--- config.mk ---
export PLATFORM = asap7
export DESIGN_NAME = ddr_cmd_scheduler
export DESIGN_NICKNAME = d
export VERILOG_FILES = /design/src/rtl/ddr_cmd_scheduler.sv
export SDC_FILE = /design/constraint.sdc
export NUM_CORES = 1
export LEC_CHECK = 0
export ABC_AREA = 0
export ABC_CLOCK_PERIOD_IN_PS = 320
export BUFFER_PORTS_ARGS = -buffer_cell BUFx2_ASAP7_75t_R
export CORE_MARGIN = 3
export CORE_UTILIZATION = 30
export CORNER = TC
export CTS_CLUSTER_SIZE = 10
export DETAILED_ROUTE_END_ITERATION = 10
export PLACE_DENSITY = 0.59
export SYNTH_ARGS = -nofsm -noshare
export SYNTH_HDL_FRONTEND = slang
export SYNTH_SLANG_ARGS = --single-unit
export TNS_END_PERCENT = 10
--- constraint.sdc ---
# times in ps, capacitances in fF
create_clock -name clock_t_i -period 320 [get_ports clock_t_i]
set_input_delay 32 -clock clock_t_i [delete_from_list [all_inputs] [get_ports clock_t_i]]
set_output_delay 32 -clock clock_t_i [all_outputs]
set_load 5 [all_outputs]
--- src/rtl/ddr_cmd_scheduler.sv ---
// ddr_cmd_scheduler
//   Owns the single DDR command bus. Arbitrates refresh > mode-register write
//   > read/write request, tracks open banks/rows and spaces commands with a
//   shared gap counter plus per-bank tRAS counters. Outputs are registered, so
//   a command chosen at a rising edge is on the bus for the following cycle.
// Ports:
//   clock_t_i, reset_i            clock, synchronous active-high reset
//   req_*_i / req_ready_o         read/write request handshake
//   ref_req_i / ref_ack_o         refresh request level / ack pulse with REF
//   mrs_req_i, mrs_data_i         mode-register request level and payload
//   mrs_ack_o                     ack pulse with MRS
//   cmd_valid_o, cmd_type_o,
//   cmd_bank_o, cmd_addr_o        command bus towards the C/A driver
//   idle_o                        scheduler is in S_IDLE
module ddr_cmd_scheduler #(
   parameter int NUM_BANK = 4,
   parameter int ROW_W    = 15,
   parameter int COL_W    = 10,
   parameter int MRS_W    = 18,
   parameter int T_RCD    = 11,
   parameter int T_RP     = 11,
   parameter int T_RAS    = 28,
   parameter int T_CCD    = 4,
   parameter int T_RFC    = 160,
   parameter int T_MOD    = 24,
   localparam int BA_W    = $clog2(NUM_BANK)
) (
   input  logic             clock_t_i,
   input  logic             reset_i,
   input  logic             req_valid_i,
   output logic             req_ready_o,
   input  logic             req_write_i,
   input  logic [BA_W-1:0]  req_bank_i,
   input  logic [ROW_W-1:0] req_row_i,
   input  logic [COL_W-1:0] req_col_i,
   input  logic             ref_req_i,
   output logic             ref_ack_o,
   input  logic             mrs_req_i,
   input  logic [MRS_W-1:0] mrs_data_i,
   output logic             mrs_ack_o,
   output logic             cmd_valid_o,
   output logic [2:0]       cmd_type_o,
   output logic [BA_W-1:0]  cmd_bank_o,
   output logic [MRS_W-1:0] cmd_addr_o,
   output logic             idle_o
);
   localparam logic [2:0] CMD_NOP = 3'd0, CMD_ACT = 3'd1, CMD_RD  = 3'd2, CMD_WR  = 3'd3,
                          CMD_PRE = 3'd4, CMD_PREA = 3'd5, CMD_REF = 3'd6, CMD_MRS = 3'd7;

   localparam int M0    = (T_RCD > T_RP) ? T_RCD : T_RP;
   localparam int M1    = (M0 > T_CCD) ? M0 : T_CCD;
   localparam int M2    = (M1 > T_RFC) ? M1 : T_RFC;
   localparam int T_MAX = (M2 > T_MOD) ? M2 : T_MOD;
   localparam int GAP_W = $clog2(T_MAX + 1);
   localparam int RAS_W = $clog2(T_RAS + 1);

   typedef enum logic [2:0] {S_IDLE, S_PRE, S_ACT, S_RW, S_PREA, S_REF, S_MRS} state_t;

   state_t                             state_q, state_d;
   logic [GAP_W-1:0]                   gap_q;
   logic [NUM_BANK-1:0][RAS_W-1:0]     ras_q;
   logic [NUM_BANK-1:0]                open_q;
   logic [NUM_BANK-1:0][ROW_W-1:0]     row_q;
   logic                               wr_q, pend_mrs_q;
   logic [BA_W-1:0]                    bank_q;
   logic [ROW_W-1:0]                   lrow_q;
   logic [COL_W-1:0]                   col_q;

   logic [2:0]       cmd_type_d;
   logic [BA_W-1:0]  cmd_bank_d;
   logic [MRS_W-1:0] cmd_addr_d;
   logic [GAP_W-1:0] gap_ld;
   logic             ref_ack_d, mrs_ack_d;
   logic             gap_zero, ras_all_zero, any_open, issue, accept, row_hit;

   assign gap_zero = (gap_q == '0);
   assign any_open = |open_q;
   assign issue    = (cmd_type_d != CMD_NOP);

   always_comb begin
      ras_all_zero = 1'b1;
      for (int b = 0; b < NUM_BANK; b++)
         if (ras_q[b] != '0) ras_all_zero = 1'b0;
   end

   assign req_ready_o = !reset_i && (state_q == S_IDLE) && !ref_req_i && !mrs_req_i;
   assign accept      = req_valid_i && req_ready_o;
   assign row_hit     = open_q[req_bank_i] && (row_q[req_bank_i] == req_row_i);
   assign idle_o      = (state_q == S_IDLE);

   // state register
   always_ff @(posedge clock_t_i) begin
      if (reset_i) state_q <= S_IDLE;
      else         state_q <= state_d;
   end

   // next state; every non-idle state advances exactly when its command issues
   always_comb begin
      state_d = state_q;
      case (state_q)
         S_IDLE: begin
            if (ref_req_i || mrs_req_i)
               state_d = any_open ? S_PREA : (ref_req_i ? S_REF : S_MRS);
            else if (req_valid_i)
               state_d = row_hit ? S_RW : (open_q[req_bank_i] ? S_PRE : S_ACT);
         end
         S_PRE:   if (issue) state_d = S_ACT;
         S_ACT:   if (issue) state_d = S_RW;
         S_PREA:  if (issue) state_d = pend_mrs_q ? S_MRS : S_REF;
         default: if (issue) state_d = S_IDLE;
      endcase
   end

   // command selection for this edge
   always_comb begin
      cmd_type_d = CMD_NOP;
      cmd_bank_d = '0;
      cmd_addr_d = '0;
      gap_ld     = '0;
      ref_ack_d  = 1'b0;
      mrs_ack_d  = 1'b0;
      if (gap_zero) begin
         case (state_q)
            S_PRE: if (ras_q[bank_q] == '0) begin
               cmd_type_d = CMD_PRE;
               cmd_bank_d = bank_q;
               gap_ld     = GAP_W'(T_RP - 1);
            end
            S_ACT: begin
               cmd_type_d = CMD_ACT;
               cmd_bank_d = bank_q;
               cmd_addr_d = MRS_W'(lrow_q);
               gap_ld     = GAP_W'(T_RCD - 1);
            end
            S_RW: begin
               cmd_type_d = wr_q ? CMD_WR : CMD_RD;
               cmd_bank_d = bank_q;
               cmd_addr_d = MRS_W'(col_q);
               gap_ld     = GAP_W'(T_CCD - 1);
            end
            S_PREA: if (ras_all_zero) begin
               cmd_type_d = CMD_PREA;
               gap_ld     = GAP_W'(T_RP - 1);
            end
            S_REF: begin
               cmd_type_d = CMD_REF;
               ref_ack_d  = 1'b1;
               gap_ld     = GAP_W'(T_RFC - 1);
            end
            S_MRS: begin
               cmd_type_d = CMD_MRS;
               cmd_addr_d = mrs_data_i;
               mrs_ack_d  = 1'b1;
               gap_ld     = GAP_W'(T_MOD - 1);
            end
            default: ;
         endcase
      end
   end

   // bank bookkeeping, counters and registered command bus
   always_ff @(posedge clock_t_i) begin
      if (reset_i) begin
         gap_q       <= '0;
         ras_q       <= '0;
         open_q      <= '0;
         row_q       <= '0;
         wr_q        <= 1'b0;
         pend_mrs_q  <= 1'b0;
         bank_q      <= '0;
         lrow_q      <= '0;
         col_q       <= '0;
         cmd_valid_o <= 1'b0;
         cmd_type_o  <= CMD_NOP;
         cmd_bank_o  <= '0;
         cmd_addr_o  <= '0;
         ref_ack_o   <= 1'b0;
         mrs_ack_o   <= 1'b0;
      end else begin
         gap_q <= issue ? gap_ld : (gap_zero ? '0 : gap_q - 1'b1);
         for (int b = 0; b < NUM_BANK; b++) begin
            if (cmd_type_d == CMD_ACT && bank_q == BA_W'(b)) ras_q[b] <= RAS_W'(T_RAS - 1);
            else if (ras_q[b] != '0)                          ras_q[b] <= ras_q[b] - 1'b1;
         end
         case (cmd_type_d)
            CMD_ACT: begin
               open_q[bank_q] <= 1'b1;
               row_q[bank_q]  <= lrow_q;
            end
            CMD_PRE:  open_q[bank_q] <= 1'b0;
            CMD_PREA: open_q         <= '0;
            default: ;
         endcase
         if (accept) begin
            wr_q   <= req_write_i;
            bank_q <= req_bank_i;
            lrow_q <= req_row_i;
            col_q  <= req_col_i;
         end
         // remembers where the shared PREA detour ends
         if (state_q == S_IDLE && (ref_req_i || mrs_req_i)) pend_mrs_q <= !ref_req_i;
         cmd_valid_o <= issue;
         cmd_type_o  <= cmd_type_d;
         cmd_bank_o  <= cmd_bank_d;
         cmd_addr_o  <= cmd_addr_d;
         ref_ack_o   <= ref_ack_d;
         mrs_ack_o   <= mrs_ack_d;
      end
   end
endmodule

==> results.toml, run 1 <==
[synth]
yosysSeqAreaShare_pct = 39.8
synth_nets = 884
ys_types = 35
synth_area_leaders = "DFFHQNx1, OA211x2, NAND2x1, AND2x2, OAI21x1"
netlist_area_um2 = 110
ys.flop_type = "DFFHQNx1"
netlist.area_leader.share_pct = 39.8
syn_inst = 833
yosys_warnings = 1
synth-seq-cells = 150
synth_top_area_cell = "DFFHQNx1"
async_flop_share_pct = 0
syn_avg_cell_area_um2 = 0.132

[critical_path]
cp.arrival_ps = 431
cpPeakStageDelay_ps = 59
crit_path_start_kind = "flop"
path_common_cell = "NAND2x1"
end_kind = "flop"
crit_family = "simple AND/OR/NAND/NOR gates"
path_cells = "AND5x2, AND5x2, NAND2x1, AOI211x1, NAND2x1, OR4x1, BUFx5, NAND2x1, OA211x2"
critical_path_class = "flop to flop"
crit_slowest_cell = "DFFHQNx1"
cp.required_ps = 390
cp_num_buf_inv = 1
crit_fanout = 16
reg2reg_slack_ps = -40

[hold_path]
hold_class = "primary input to flop"

[sta]
final-setup-viol-count = 84
min_period_over_period_pct = 113
rsz0062_at_grt = "yes"
fin_crit_ps = 360
hold_viol = 0
max_freq_ghz = 2.78
drv_slew = 0
relSlewSlack_pct = 64.3
finalWorstSetupSlack_ps = -40.1
fin_skew_ps = 6.39
worst_pin_slew_ps = 114

[global_routing]
m2_usage_pct = 11.1
top_usage_layer = "M2"
m3_usage_pct = 9.33
grt_usage_pct = 4.74
grt_pass1_wl_mm = 3.93
grt.overflow.total = 0
grt_max_degree = 76
grt_pass1_vias = 7334
grtUsagem4_pct = 1.22

[floorplan]
die_w_um = 25.1
dieHeight_um = 25.1
start_util_pct = 30.9
io_pins = 79
core_region_area_um2 = 355
die-area_um2 = 632
row_count = 69

[clock_network]
clockBufferDepth = 2
cts_root_buf = "BUFx4"
cts_buffers = 17
cts.clk_slew.worst_paths_ps = 19
cts_max_level = 4
cts.sinks = 150
clk_latency_ps = 86
cts_tree = "built"

[pwr]
ir_worst_vdd_mv = 6.74
sequentialPowerShare_pct = 31.6
clockPowerShare_pct = 25.0
power_density_nw_per_um2 = 16600
pwr-share-comb_pct = 43.3
power_w = 0.00234
power.switching_w = 0.000777
power_switching_share_pct = 33.2
p_leak_nw = 141
p_int_w = 0.00156

[cells_and_area]
drive_gt1_share_pct = 51.8
final_nets = 1138
final-seq-area_um2 = 43.7
post-route-util_pct = 39.6
multiInputGateArea_um2 = 56.9
nFillCells = 1627
syn_to_final_growth_pct = 28.0
diodes = 0

[route]
via_per_inst = 6.61
drtIter0Drc = 170
route.vias.total = 8182
ant_nets = 0
drc_errors = 0
firstDrtPassIters = 4
wire_per_inst_um = 2.06
drt-total-wl_mm = 2.55

[placed_design]
gp_congestion = 0.542
post-place-ws_ps = -45.2
io_buffers = 78
dp_hpwl_mm = 1.84

[job]
maxCapViolCount = 0

[status]
status = "finished, violations left"
violations = "setup timing"
==> final timing paths <==
check                                            start                      to  cells past startpoint
worst max-delay path            ras_q[19]$_SDFFE_PP0P_  row_q[18]$_SDFFE_PP0P_                      9
worst min-delay path                      req_col_i[1]   col_q[1]$_SDFFE_PP0P_                      4
worst max register to register  ras_q[19]$_SDFFE_PP0P_  row_q[18]$_SDFFE_PP0P_                      9
worst min register to register       wr_q$_SDFFE_PP0P_       wr_q$_SDFFE_PP0P_                      2
==> metrics by stage <==
stage / cell area [um2] / cells / hold WS, ps / TNS [ps]
2_1_floorplan: 110 / 833 / 39.0 / -2763
5_1_grt: 141 / 1238 / 0.861 / -3184
6_report: 141 / 1238 / 5.62 / -2358
4_1_cts: 139 / 1226 / 0.511 / -2146
3_3_place_gp: 124 / 1090 / 56.1 / -2240
3_5_place_dp: 124 / 1090 / 56.2 / -2612
==> layout make-up <==
type	instances	area share (%)
sequential	150	31.1
tap	138	2.86
clock inverter	12	1.93
inverter	87	2.76
clock buffer	20	3.16
multi-input combinational	536	40.5
timing repair buffer	295	17.7
==> sequential cells by signal (all words and copies together), names as in the netlist, 3 cells and up <==
signal and cells:
ras_q 20, lrow_q 15, gap_q 8, cmd_addr_o 18, row_q 60, open_q 4, state_q 3, col_q 10
cmd_type_o 3
==> repair_timing <==
item / in CTS / in global routing
resized for setup: 20 / 10
hold endpoints to repair: 47 / 11
setup buffers: 7 / 0
pin swaps: 20 / 7
setup endpoints to repair: 87 / 91
hold buffers: 95 / 11
cloned: 2 / 1
==> cells in the mapped netlist (3+ instances only) <==
master	count
BUFx12f	3
AND3x1	25
OR3x1	9
AND2x2	59
NAND2x1	115
DFFHQNx1	150
AND4x1	4
OA211x2	87
AO21x1	32
NOR2x1	21
BUFx3	5
OAI21x1	44
OA21x2	43
XNOR2x2	10
OR4x1	8
AOI21x1	23
XOR2x2	17
INVx1	86
AND5x2	4
AO32x1	12
BUFx2	39
OR2x2	7
BUFx6f	11
==> cells in the final DEF, fill, tap and decap left out, types with 2 or more instances in the layout <==
cell type,Yosys,final
AND5x2,4,4
INVx3,1,2
AO221x1,2,2
AND2x2,59,58
INVx2,0,3
AND4x1,4,4
XOR2x2,17,17
BUFx4f,0,4
DFFHQNx1,150,150
OA21x2,43,43
OR3x1,9,9
INVx1,86,83
BUFx3,5,86
OA211x2,87,87
OR2x2,7,7
NAND2x2,0,6
AO32x1,12,12
NAND2x1,115,109
CKINVDCx6p67,0,4
AND3x1,25,24
BUFx6f,11,18
XNOR2x2,10,10
NOR2x1,21,21
BUFx10,0,20
AOI21x1,23,23
OR4x1,8,7
OAI21x1,44,44
BUFx2,39,182
AOI211x1,2,2
AO21x1,32,32
AOI22x1,2,2
AND4x2,2,2
AOI221x1,2,2
INVx6,0,3
BUFx24,0,2
CKINVDCx5p33,0,2
==> worst min-delay path, cell delays in order <==
cell,delay (ps)
BUFx2,15
BUFx2,17
BUFx2,17
OA21x2,22
==> kinds of logic (layout without fill, tap and decap cells) <==
kind of cell | Yosys count | count (layout) | share of synthesized area, %
simple gates | 257 | 257 | 21.6
compound gates | 252 | 252 | 25.8
flops | 150 | 150 | 39.8
buf+inv | 147 | 414 | 8.84
xor+xnor | 27 | 27 | 3.94
==> per-layer routing <==
layer | vias up | wire, um
M7 | - | 0
M6 | 0 | 0
M5 | 0 | 61
M4 | 44 | 174
M3 | 322 | 1230
M2 | 4487 | 1090
M1 | 3329 | -
==> power by group through the flow <==
stage / Sequential, W / Combinational (W) / Clock (W)
after floorplan: 0.000767 / 0.000685 / 0
after global placement: 0.000762 / 0.000948 / 0
after detailed placement: 0.000762 / 0.000952 / 0
after CTS: 0.000740 / 0.00100 / 0.000591
after global routing: 0.000743 / 0.00106 / 0.000609
final: 0.000740 / 0.00101 / 0.000585
Note: power is estimated with default switching activity, not from simulation.
==> run 2, diff against run 1 <==
--- a/config.mk
+++ b/config.mk
@@ -11,6 +11,7 @@
 export CORE_MARGIN = 3
 export CORE_UTILIZATION = 30
 export CORNER = TC
+export CTS_BUF_LIST = BUFx16f_ASAP7_75t_R
 export CTS_CLUSTER_SIZE = 10
 export DETAILED_ROUTE_END_ITERATION = 10
 export PLACE_DENSITY = 0.59
==> run 2 against run 1 <==
The flow still finishes with violations (setup timing). Clock-buffer cell count shrank 1. First-iteration DRC count fell by 21%. Wire length down 2.7%. Register-to-register slack barely moved. Clock power grew 24%. Core utilization decreased by 1.1 points. Critical path type unchanged.
==> results.toml, run 2 (synthesis gave the netlist of run 1 again) <==
[cells_and_area]
layoutNonFillerInstCount = 1161
regMostFlops = "row_q"
reg_top3 = "row_q (60), ras_q (20), cmd_addr_o (18)"
fin_area_um2 = 137
syn_to_final_growth_pct = 24.5
final_nets = 1061
diodes = 0
drive_gt1_share_pct = 48.5
final_common_cell = "DFFHQNx1"
final_cell_mix = "DFFHQNx1, NAND2x1, BUFx2, BUFx3, OA211x2"
largest_reg_flops = 60

[sta]
rsz0062_at_grt = "yes"
fin_skew_ps = 6.80
finalWorstSetupSlack_ps = -40.9
max_freq_ghz = 2.77
relSlewSlack_pct = 64.8
hold_viol = 0
worst_pin_slew_ps = 112
fin_crit_ps = 361
min_period_over_period_pct = 113
drv_slew = 0
final-setup-viol-count = 83

[route]
wire_per_inst_um = 2.14
firstDrtPassIters = 3
drc_errors = 0
ant_nets = 0
route.vias.total = 7795
drt-total-wl_mm = 2.49
drtIter0Drc = 134
via_per_inst = 6.71

[placed_design]
placed_cells = 1090
gp_congestion = 0.542
post-place-ws_ps = -45.2
io_buffers = 78
dp_hpwl_mm = 1.84
placed_cell_area_um2 = 124

[clock_network]
cts_root_buf = "BUFx16f"
cts_buffers = 17
clk_latency_ps = 62
clockBufferDepth = 2
cts.clk_slew.worst_paths_ps = 14
cts_tree = "built"
cts.sinks = 150
cts_max_level = 4

[critical_path]
crit_path_start_kind = "flop"
critical_path_class = "flop to flop"
crit_fanout = 5
end_kind = "flop"
cp.arrival_ps = 407
cp.required_ps = 366

[floorplan]
dieHeight_um = 25.1
row_count = 69
start_util_pct = 30.9
io_pins = 79
die_w_um = 25.1
core_region_area_um2 = 355
die-area_um2 = 632

[pwr]
ir_worst_vdd_mv = 6.03
p_leak_nw = 139
power_density_nw_per_um2 = 18000

[job]
maxCapViolCount = 0

[status]
status = "finished, violations left"
violations = "setup timing"

[hold_path]
hold_class = "primary input to flop"

[global_routing]
grt.overflow.total = 0
grt_usage_pct = 4.68
grt_pass1_vias = 7011
grt_pass1_wl_mm = 3.84
grt_max_degree = 76
[run 2: cell type report]
class,count,area [um2]
clock buffer,19,6.09
fill,1618,218
timing repair buffer,218,19.3
sequential,150,43.7
tap,138,4.02
clock inverter,13,2.77
multi-input combinational,536,56.9
inverter,87,3.92
[run 2: critical path, stage by stage, from the launching register on]
cell	delay [ps]
DFFHQNx1	57
AND5x2	47
AND5x2	44
NAND2x1	14
AOI211x1	25
NAND2x1	21
OR4x2	60
BUFx4f	34
NAND2x1	12
OA211x2	27
[run 2: metal layers]
| metal | wire [um] | track usage [%] | part of all wire (%) | up-vias |
|---|---|---|---|---|
| M7 | 0 | 0 | 0 | - |
| M6 | 0 | 0 | 0 | 0 |
| M5 | 71 | 1.45 | 2.9 | 0 |
| M4 | 149 | 1.16 | 6.0 | 58 |
| M3 | 1170 | 9.06 | 47 | 292 |
| M2 | 1090 | 11.0 | 44 | 4269 |
| M1 | - | - | - | 3176 |
[run 2: path summary, 6_finish.rpt]
path / from / slack [ps] / cells past startpoint / end
worst max-delay path: ras_q[19]$_SDFFE_PP0P_ / -41 / 9 / row_q[52]$_SDFFE_PP0P_
worst min-delay path: req_row_i[12] / 5 / 2 / lrow_q[12]$_SDFFE_PP0P_
worst max register to register: ras_q[19]$_SDFFE_PP0P_ / -41 / 9 / row_q[52]$_SDFFE_PP0P_
worst min register to register: wr_q$_SDFFE_PP0P_ / 69 / 2 / wr_q$_SDFFE_PP0P_
[run 2: report_power, final]
part	internal (W)	switching [W]	total (W)
sequential	0.000692	0.0000524	0.000744
clock	0.000434	0.000290	0.000725
combinational	0.000538	0.000456	0.000994
[run 2: repair_timing]
item	4_1_cts	5_1_grt
hold buffers	27	0
setup endpoints to repair	86	90
pin swaps	16	18
gates resized for setup	14	17
setup buffers	8	2
gates cloned	2	0
endpoints found under the hold margin	27	0
[run 2: per-stage QoR]
step	hold slack, ps	util, %	power, W	setup TNS, ps
2_1_floorplan	39.0	-	0.00145	-2763
3_3_place_gp	56.1	34.9	0.00171	-2240
3_5_place_dp	56.2	34.9	0.00171	-2612
4_1_cts	1.14	38.3	0.00246	-2087
5_1_grt	2.21	38.5	0.00254	-3312
6_report	4.80	38.5	0.00246	-2410
==> run 3, diff against run 2 <==
--- a/config.mk
+++ b/config.mk
@@ -15,6 +15,7 @@
 export CTS_CLUSTER_SIZE = 10
 export DETAILED_ROUTE_END_ITERATION = 10
 export PLACE_DENSITY = 0.59
+export REMOVE_ABC_BUFFERS = 1
 export SYNTH_ARGS = -nofsm -noshare
 export SYNTH_HDL_FRONTEND = slang
 export SYNTH_SLANG_ARGS = --single-unit
==> run 3 against run 2 <==
The flow still finishes with violations (setup timing). Clock power down 6.9%. Clock-buffer cell count down 1. Critical path depth stayed put. Wire length increased by 4.9%. Hold slack got worse by 2.1 ps. Critical path type unchanged. Highest routed layer unchanged.
==> results.toml, run 3 (synthesis gave the netlist of run 1 again) <==
[clock_network]
cts_max_level = 4
cts.clk_slew.worst_paths_ps = 13
clk_latency_ps = 66
clockBufferDepth = 2
cts_root_buf = "BUFx16f"
cts_tree = "built"
cts.sinks = 150
cts_buffers = 17

[critical_path]
crit_fanout = 5
cp.arrival_ps = 398
reg2reg_slack_ps = -39
cp.required_ps = 360
crit_path_start_kind = "flop"
critical_path_class = "flop to flop"
end_kind = "flop"
r2r-end = "ras_q[13]$_SDFFE_PP0P_"
reg2regPathDepth = 9
regToRegStartpoint = "ras_q[12]$_SDFFE_PP0P_"

[pwr]
p_leak_nw = 134
clockPowerShare_pct = 28.3
sequentialPowerShare_pct = 31.2
power.switching_w = 0.000772
ir_worst_vdd_mv = 6.05
power_switching_share_pct = 32.4
power_w = 0.00239
p_int_w = 0.00161
power_density_nw_per_um2 = 17900
pwr-share-comb_pct = 40.5

[route]
firstDrtPassIters = 4
wl_m2_mm = 1.17
dr_wl_m4_um = 217
via_per_inst = 6.93
drc_errors = 0
drt-total-wl_mm = 2.61
route.vias.total = 7996
ant_nets = 0
wire_per_inst_um = 2.26
drtIter0Drc = 218
dr_wl_m3_mm = 1.14

[cells_and_area]
final_nets = 1054
drive_gt1_share_pct = 47.6
final_common_cell = "DFFHQNx1"
syn_to_final_growth_pct = 21.7
post-route-util_pct = 37.6
diodes = 0
regMostFlops = "row_q"
largest_reg_flops = 60
reg_top3 = "row_q (60), ras_q (20), cmd_addr_o (18)"
final_cell_mix = "DFFHQNx1, NAND2x1, BUFx2, OA211x2, INVx1"
fin_area_um2 = 134
layoutNonFillerInstCount = 1154

[sta]
worst_pin_slew_ps = 181
final-setup-viol-count = 82
drv_slew = 0
hold_ws_ps = 2.73
min_period_over_period_pct = 112
rsz0062_at_grt = "yes"
hold_viol = 0
fin_skew_ps = 13.0
fin_crit_ps = 359
max_freq_ghz = 2.79
finalWorstSetupSlack_ps = -38.7
relSlewSlack_pct = 43.4

[job]
maxCapViolCount = 0

[global_routing]
grt.overflow.total = 0
grt_pass1_vias = 7083
grt_max_degree = 70
grt_pass1_wl_mm = 3.94
grt_usage_pct = 4.87

[floorplan]
die_w_um = 25.1
dieHeight_um = 25.1
row_count = 69
core_region_area_um2 = 355
io_pins = 79
die-area_um2 = 632
start_util_pct = 30.9

[status]
violations = "setup timing"
status = "finished, violations left"

[placed_design]
dp_hpwl_mm = 1.83
io_buffers = 78
placed_cell_area_um2 = 123
gp_congestion = 0.530
placed_cells = 1079

[hold_path]
min_from = "reset_i"
min_path_cells = 3
holdPathEnd = "gap_q[7]$_SDFF_PP0_"
hold_class = "primary input to flop"
## run 3: worst max-delay path by stage
stage,from,end,slack [ps],cells after the start
2_1_floorplan,state_q[0]$_SDFFE_PP0P_,ras_q[13]$_SDFFE_PP0P_,-293,7
3_3_place_gp,ras_q[11]$_SDFFE_PP0P_,row_q[49]$_SDFFE_PP0P_,-45,9
3_5_place_dp,ras_q[11]$_SDFFE_PP0P_,row_q[52]$_SDFFE_PP0P_,-50,8
4_1_cts,ras_q[9]$_SDFFE_PP0P_,row_q[38]$_SDFFE_PP0P_,-33,9
5_1_grt,ras_q[19]$_SDFFE_PP0P_,ras_q[13]$_SDFFE_PP0P_,-47,9
6_report,ras_q[12]$_SDFFE_PP0P_,ras_q[13]$_SDFFE_PP0P_,-39,9
## run 3: final cells by class
class / count / area (um2)
fill: 1645 / 222
multi-input combinational: 536 / 56.7
sequential: 150 / 43.7
timing repair buffer: 211 / 18.1
clock buffer: 18 / 5.77
tap: 138 / 4.02
inverter: 87 / 3.86
clock inverter: 14 / 1.40
## run 3: layer usage
| metal | part of all wire, % | vias to the layer above | global-route usage [%] |
|---|---|---|---|
| M4 | 8.3 | 47 | 1.49 |
| M5 | 2.9 | 0 | 1.57 |
| M2 | 45 | 4424 | 12.2 |
| M3 | 44 | 363 | 8.52 |
| M6 | 0 | 0 | 0 |
| M1 | - | 3162 | - |
| M7 | 0 | - | 0 |
## run 3: what timing repair did
item / in CTS / in global routing
hold buffers: 29 / 0
gates resized for setup: 6 / 3
setup buffers: 10 / 0
pin swaps: 17 / 11
cloned: 3 / 1
setup endpoints to repair: 86 / 87
hold endpoints to repair: 29 / 0
## run 3: stage by stage
stage          TNS, ps  setup slack (ps)
6_report         -2069             -38.7
3_5_place_dp     -2980             -49.9
3_3_place_gp     -2619             -45.3
4_1_cts          -1740             -33.4
2_1_floorplan   -28244              -293
5_1_grt          -2761             -47.3
## run 3: critical path, stage by stage, from the launching register on
cell,delay [ps]
DFFHQNx1,57
AND5x2,41
AND5x2,44
NAND2x1,13
AOI211x1,22
NAND2x1,21
OR4x2,62
BUFx3,26
OA211x2,35
NOR2x1,10
## run 3: power groups by stage
stage / clock, W / sequential (W) / combinational, W
2_1_floorplan: 0 / 0.000801 / 0.000620
3_3_place_gp: 0 / 0.000763 / 0.000928
3_5_place_dp: 0 / 0.000763 / 0.000932
4_1_cts: 0.000680 / 0.000746 / 0.000968
5_1_grt: 0.000698 / 0.000749 / 0.00101
6_report: 0.000675 / 0.000745 / 0.000965
